### config.mk
export PLATFORM = ihp-sg13g2
export DESIGN_NAME = lite_v1_issue_flat
export DESIGN_NICKNAME = d
export VERILOG_FILES = /design/src/rtl/lite_v1_issue_if.sv /design/src/rtl/lite_v1_issue.sv /design/src/flat_wrapper.sv
export SDC_FILE = /design/constraint.sdc
export NUM_CORES = 1
export LEC_CHECK = 0
export BUFFER_PORTS_ARGS = -buffer_cell sg13g2_buf_2
export CAP_MARGIN = 20
export CORE_ASPECT_RATIO = 1.25
export CORE_UTILIZATION = 50
export DETAILED_ROUTE_END_ITERATION = 16
export GPL_TIMING_DRIVEN = 0
export MAX_ROUTING_LAYER = Metal4
export PLACE_DENSITY = 0.77
export SYNTH_ARGS = -nofsm -noshare
export SYNTH_HDL_FRONTEND = slang
export SYNTH_SLANG_ARGS = --single-unit
### constraint.sdc
create_clock -name clk -period 1.4 [get_ports clk]
set_clock_uncertainty 0.05 [all_clocks]
set_input_delay 0 -clock clk [delete_from_list [all_inputs] [get_ports clk]]
set_output_delay 0 -clock clk [all_outputs]
set_load 0.01 [all_outputs]
### src/rtl/lite_v1_issue_if.sv
// Fetch/issue bus for lite_v1_issue: ROM read port plus valid/ready instruction handshake.
// master = issue front end, slave = ROM + execute unit side.
interface lite_v1_issue_if #(
  parameter int ADDR_W = 8
);
  logic              mem_en;
  logic [ADDR_W-1:0] mem_addr;
  logic [19:0]       mem_data;
  logic              out_valid;
  logic              out_ready;
  logic [1:0]        opcode;
  logic [7:0]        d1;
  logic [9:0]        d2;

  modport master (
    output mem_en, mem_addr, out_valid, opcode, d1, d2,
    input  mem_data, out_ready
  );

  modport slave (
    input  mem_en, mem_addr, out_valid, opcode, d1, d2,
    output mem_data, out_ready
  );
endinterface

### src/rtl/lite_v1_issue.sv
// lite_v1 instruction fetch/decode/issue front end: ROM fetch, field split, valid/ready issue, HALT stop.
// Optional single-step debug gate enabled by defining LITE_ISSUE_STEP_EN (adds the step port).
module lite_v1_issue #(
  parameter int ADDR_W     = 8,
  parameter int START_ADDR = 0,
  parameter int CNT_W      = 16
) (
  input  logic             clk,
  input  logic             rst,
  input  logic             start,
`ifdef LITE_ISSUE_STEP_EN
  input  logic             step,
`endif
  lite_v1_issue_if.master  bus,
  output logic             busy,
  output logic             done,
  output logic [CNT_W-1:0] issue_cnt
);

  typedef enum logic [2:0] {IDLE, FETCH, WAIT, ISSUE, HALTED, STALL} state_t;

  localparam logic [ADDR_W-1:0] START_PC = ADDR_W'(START_ADDR);

  state_t            state;
  logic [ADDR_W-1:0] pc;
  logic              step_ok;

`ifdef LITE_ISSUE_STEP_EN
  assign step_ok = step;
`else
  assign step_ok = 1'b1;
`endif

  assign bus.mem_addr = pc;

  // STALL is only reachable when step_ok can be low, i.e. in the single-step build.
  always_ff @(posedge clk) begin
    if (rst) begin
      state         <= IDLE;
      pc            <= START_PC;
      bus.mem_en    <= 1'b0;
      bus.out_valid <= 1'b0;
      bus.opcode    <= '0;
      bus.d1        <= '0;
      bus.d2        <= '0;
      busy          <= 1'b0;
      done          <= 1'b0;
      issue_cnt     <= '0;
    end else begin
      case (state)
        IDLE, HALTED: begin
          if (start) begin
            pc         <= START_PC;
            issue_cnt  <= '0;
            done       <= 1'b0;
            busy       <= 1'b1;
            bus.mem_en <= 1'b1;
            state      <= FETCH;
          end
        end
        FETCH: begin
          bus.mem_en <= 1'b0;
          state      <= WAIT;
        end
        WAIT: begin
          if (bus.mem_data[19:18] == 2'b11) begin
            busy  <= 1'b0;
            done  <= 1'b1;
            state <= HALTED;
          end else begin
            bus.opcode    <= bus.mem_data[19:18];
            bus.d1        <= bus.mem_data[17:10];
            bus.d2        <= bus.mem_data[9:0];
            bus.out_valid <= 1'b1;
            state         <= ISSUE;
          end
        end
        ISSUE: begin
          if (bus.out_ready) begin
            bus.out_valid <= 1'b0;
            pc            <= pc + 1'b1;
            if (issue_cnt != '1) issue_cnt <= issue_cnt + 1'b1;
            if (step_ok) begin
              bus.mem_en <= 1'b1;
              state      <= FETCH;
            end else begin
              state <= STALL;
            end
          end
        end
        STALL: begin
          if (step_ok) begin
            bus.mem_en <= 1'b1;
            state      <= FETCH;
          end
        end
        default: state <= IDLE;
      endcase
    end
  end

endmodule

### src/flat_wrapper.sv
// flat-port wrapper written by rule: the top's interface ports become plain ports
module lite_v1_issue_flat 
#(
  parameter int ADDR_W     = 8,
  parameter int START_ADDR = 0,
  parameter int CNT_W      = 16
)
  (clk, rst, start, busy, done, issue_cnt, bus_mem_en, bus_mem_addr, bus_out_valid, bus_opcode, bus_d1, bus_d2, bus_mem_data, bus_out_ready);
  lite_v1_issue_if #(.ADDR_W(ADDR_W)) bus_i ();
  input  logic clk;
  input  logic rst;
  input  logic start;
  output logic busy;
  output logic done;
  output logic [CNT_W-1:0] issue_cnt;
  output wire logic [$bits(bus_i.mem_en)-1:0] bus_mem_en;
  output wire logic [$bits(bus_i.mem_addr)-1:0] bus_mem_addr;
  output wire logic [$bits(bus_i.out_valid)-1:0] bus_out_valid;
  output wire logic [$bits(bus_i.opcode)-1:0] bus_opcode;
  output wire logic [$bits(bus_i.d1)-1:0] bus_d1;
  output wire logic [$bits(bus_i.d2)-1:0] bus_d2;
  input wire logic [$bits(bus_i.mem_data)-1:0] bus_mem_data;
  input wire logic [$bits(bus_i.out_ready)-1:0] bus_out_ready;
  assign bus_mem_en = bus_i.mem_en;
  assign bus_mem_addr = bus_i.mem_addr;
  assign bus_out_valid = bus_i.out_valid;
  assign bus_opcode = bus_i.opcode;
  assign bus_d1 = bus_i.d1;
  assign bus_d2 = bus_i.d2;
  assign bus_i.mem_data = bus_mem_data;
  assign bus_i.out_ready = bus_out_ready;
  lite_v1_issue #(.ADDR_W(ADDR_W), .START_ADDR(START_ADDR), .CNT_W(CNT_W)) u_core (.clk(clk), .rst(rst), .start(start), .bus(bus_i), .busy(busy), .done(done), .issue_cnt(issue_cnt));
endmodule
==> results.ini <==
[synthesis]
ys_warn_count = 1
synth-seq-cells = 51
mappedNetlistArea_mm2 = 0.00460
avgSynthCellArea_um2 = 16.0
synth_ff_type = dfrbpq_1
synthCells = 287
synth_seq_area_share_pct = 54.3
ys_types = 29

[power]
seqPwrFrac_pct = 69.2
cellPowerDensity_mw_per_mm2 = 463
p_int_w = 0.00245
clock_power_share_pct = 18.8
power.total_w = 0.00297
ir_drop_uv = 5140
p_sw_w = 0.000525
leakage_nw = 198
p_sw_share_pct = 17.7
comb_power_share_pct = 11.9

[timing]
fin_tns_setup_ns = 0
fmax_mhz = 746
fin_ws_ns = 0.0601
drv_fanout = 0
tightestPinTransition_ns = 0.215
finalHoldViolCount = 0
slew_headroom_pct = 91.4
final-setup-viol-count = 0
min_period_ns = 1.34
slew_violations = 0
fin_crit_sh_pct = 95.7

[route]
wl_metal2_um = 5980
firstDrtPassIters = 4
drcViolationCount = 0
postRouteAntennaNets = 0
drt-initial-drc-count = 172
route.metal3.wl_um = 3960
drt-total-wl_um = 10500
wl_per_cell_um = 22.4
top_layer_used = Metal4
route.metal4.wl_um = 574
routed_via_density = 5.39
dr_total_vias = 2534

[global_routing]
grt_pass1_wl_um = 16400
first_global_vias = 2526
grt-ovfl-total = 0
grt_start_max_net_pins = 9
grt_util_all_layers_pct = 11.9
antenna_found_initial = 0

[cts]
clock-sinks = 51
htreeDepth = 3
clockBufferDepth = 2
clk_pin_slew_worst_paths_ns = 0.05
cts_tree = built
clk_latency_ns = 0.23
cts-root-buf = buf_4
numCtsBuffers = 9

[floorplanning]
row_count = 28
ios = 72
die-area_mm2 = 0.0172
core_area_mm2 = 0.00904
die_h_um = 142
start_util_pct = 50.9
die_w_um = 121
tapCellCount = 0

[critical_path]
critPathArrivalTime_ns = 1.39
worstPathRequired_ns = 1.45
crit_path_start_kind = register
crit_path_end_kind = register
cp_max_fo = 8
crit_type = register to register

[final_layout]
layout-drive-gt1-share_pct = 23.6
final_util_pct = 70.9
design_area_mm2 = 0.00642
antenna_cells = 0
nets = 491
area_growth_pct = 39.4

[placement]
place_congestion = 0.606
hpwl_um = 7590
dpl_worst_slack_ns = -0.150
io_buffers = 71
place_area_mm2 = 0.00572

[min_path]
hold_class = input port to register

[run]
max_cap_violations = 0

[status]
status = completed

[path summary, 6_finish.rpt]
path | startpoint | end | slack [ns] | cells after the start
setup / recovery | u_core.state[1] | u_core.issue_cnt[2] | 0.06 | 9
setup reg to reg | u_core.state[1] | u_core.issue_cnt[2] | 0.06 | 9
hold reg to reg | u_core.bus.mem_en | u_core.bus.mem_en | 0.25 | 2
hold / removal | bus_out_ready | u_core.issue_cnt[1] | 0.03 | 5
[metal layers]
| metal | global-route usage, % | vias to the layer above |
|---|---|---|
| Metal2 | 24.5 | 1120 |
| Metal3 | 11.5 | 83 |
| Metal4 | 0 | 0 |
| Metal1 | - | 1331 |
| Metal5 | - | - |
[flip-flops by register name (all words and copies together) (netlist names)]
name / cells
u_core.bus.mem_en: 1
u_core.busy: 1
u_core.done: 1
u_core.state: 3
u_core.bus.out_valid: 1
u_core.bus.opcode: 2
u_core.bus.d2: 10
u_core.issue_cnt: 16
u_core.bus.d1: 8
u_core.bus.mem_addr: 8
[cell families (layout without fill, tap and decap cells)]
kind of cell / count (synthesis) / in the layout / share of synthesized area [%]
AND/OR/NAND/NOR: 143 / 143 / 27.2
XOR/XNOR: 7 / 7 / 2.21
AO/OA/AOI/OAI: 61 / 61 / 12.3
other: 1 / 51 / 0.158
multiplexers: 1 / 1 / 0.394
buffers and inverters: 23 / 156 / 3.47
flip-flops: 51 / 51 / 54.3
[cell usage after synthesis, types with 4 or more instances]
library cell | instances | share of area, %
o21ai_1 | 13 | 2.6
nand2_1 | 52 | 8.2
buf_2 | 6 | 1.2
inv_1 | 10 | 1.2
a22oi_1 | 4 | 0.94
buf_1 | 7 | 1.1
and2_1 | 6 | 1.2
nand3b_1 | 4 | 1.1
xnor2_1 | 7 | 2.2
nor3_1 | 15 | 3.0
nor2_1 | 33 | 5.2
nor2b_1 | 4 | 0.79
dfrbpq_1 | 51 | 54
nand4_1 | 6 | 1.4
a21oi_1 | 42 | 8.3
nand2b_1 | 4 | 0.79
[cell usage in the layout (no fill, tap or decap)]
| cell | synthesis | routed |
|---|---|---|
| a21o_1 | 2 | 2 |
| a21oi_1 | 42 | 41 |
| a21oi_2 | 0 | 1 |
| a22oi_1 | 4 | 4 |
| and2_1 | 6 | 6 |
| and4_1 | 3 | 2 |
| and4_2 | 1 | 2 |
| buf_1 | 7 | 23 |
| buf_2 | 6 | 80 |
| buf_4 | 0 | 15 |
| dfrbpq_1 | 51 | 51 |
| dlygate4sd3_1 | 0 | 23 |
| inv_1 | 10 | 15 |
| mux2_1 | 1 | 1 |
| nand2_1 | 52 | 50 |
| nand2_2 | 0 | 2 |
| nand2b_1 | 4 | 3 |
| nand2b_2 | 0 | 1 |
| nand3_1 | 3 | 3 |
| nand3b_1 | 4 | 4 |
| nand4_1 | 6 | 6 |
| nor2_1 | 33 | 32 |
| nor2_2 | 1 | 2 |
| nor2b_1 | 4 | 3 |
| nor2b_2 | 0 | 1 |
| nor3_1 | 15 | 13 |
| nor3_2 | 2 | 4 |
| nor4_1 | 1 | 1 |
| nor4_2 | 1 | 1 |
| o21ai_1 | 13 | 13 |
| or2_1 | 2 | 2 |
| or3_2 | 2 | 2 |
| or4_1 | 3 | 3 |
| tiehi | 1 | 51 |
| xnor2_1 | 7 | 7 |
[what timing repair did]
item	4_1_cts	5_1_grt
hold buffers	23	0
pin swaps	0	3
resized for setup	9	13
cloned	0	0
endpoints found under the hold margin	25	0
setup buffers	3	7
endpoints found under the setup margin	26	28
[power groups by stage]
stage / logic (W) / clock network, W / registers [W]
floorplan: 0.000156 / 0 / 0.00209
global placement: 0.000265 / 0 / 0.00208
detailed placement: 0.000286 / 0 / 0.00208
CTS: 0.000334 / 0.000583 / 0.00206
global route: 0.000394 / 0.000643 / 0.00206
finish: 0.000355 / 0.000559 / 0.00206
[critical path, cell delays in order, from the launching register on]
cell	delay, ns
dfrbpq_1	0.19
buf_2	0.09
buf_4	0.11
nand3b_1	0.14
nor3_2	0.14
a21o_1	0.14
buf_2	0.08
buf_4	0.11
o21ai_1	0.08
a21oi_1	0.08
[metrics by stage]
stage	std cells	hold WS [ns]
6_report	470	0.0348
5_1_grt	470	0.0276
4_1_cts	463	0.0178
2_1_floorplan	337	0.0558
3_3_place_gp	408	0.122
3_5_place_dp	423	0.126
[final cells by class]
class | count | area (um^2)
Clock inverter | 5 | 27.2
Buffer | 13 | 105
Timing Repair Buffer | 119 | 1250
Multi-Input combinational cell | 212 | 1980
Sequential cell | 51 | 2500
Fill cell | 448 | 2630
Clock buffer | 9 | 131
Tie cell | 51 | 370
Inverter | 10 | 54.4
(Power assumes the default switching activity.)
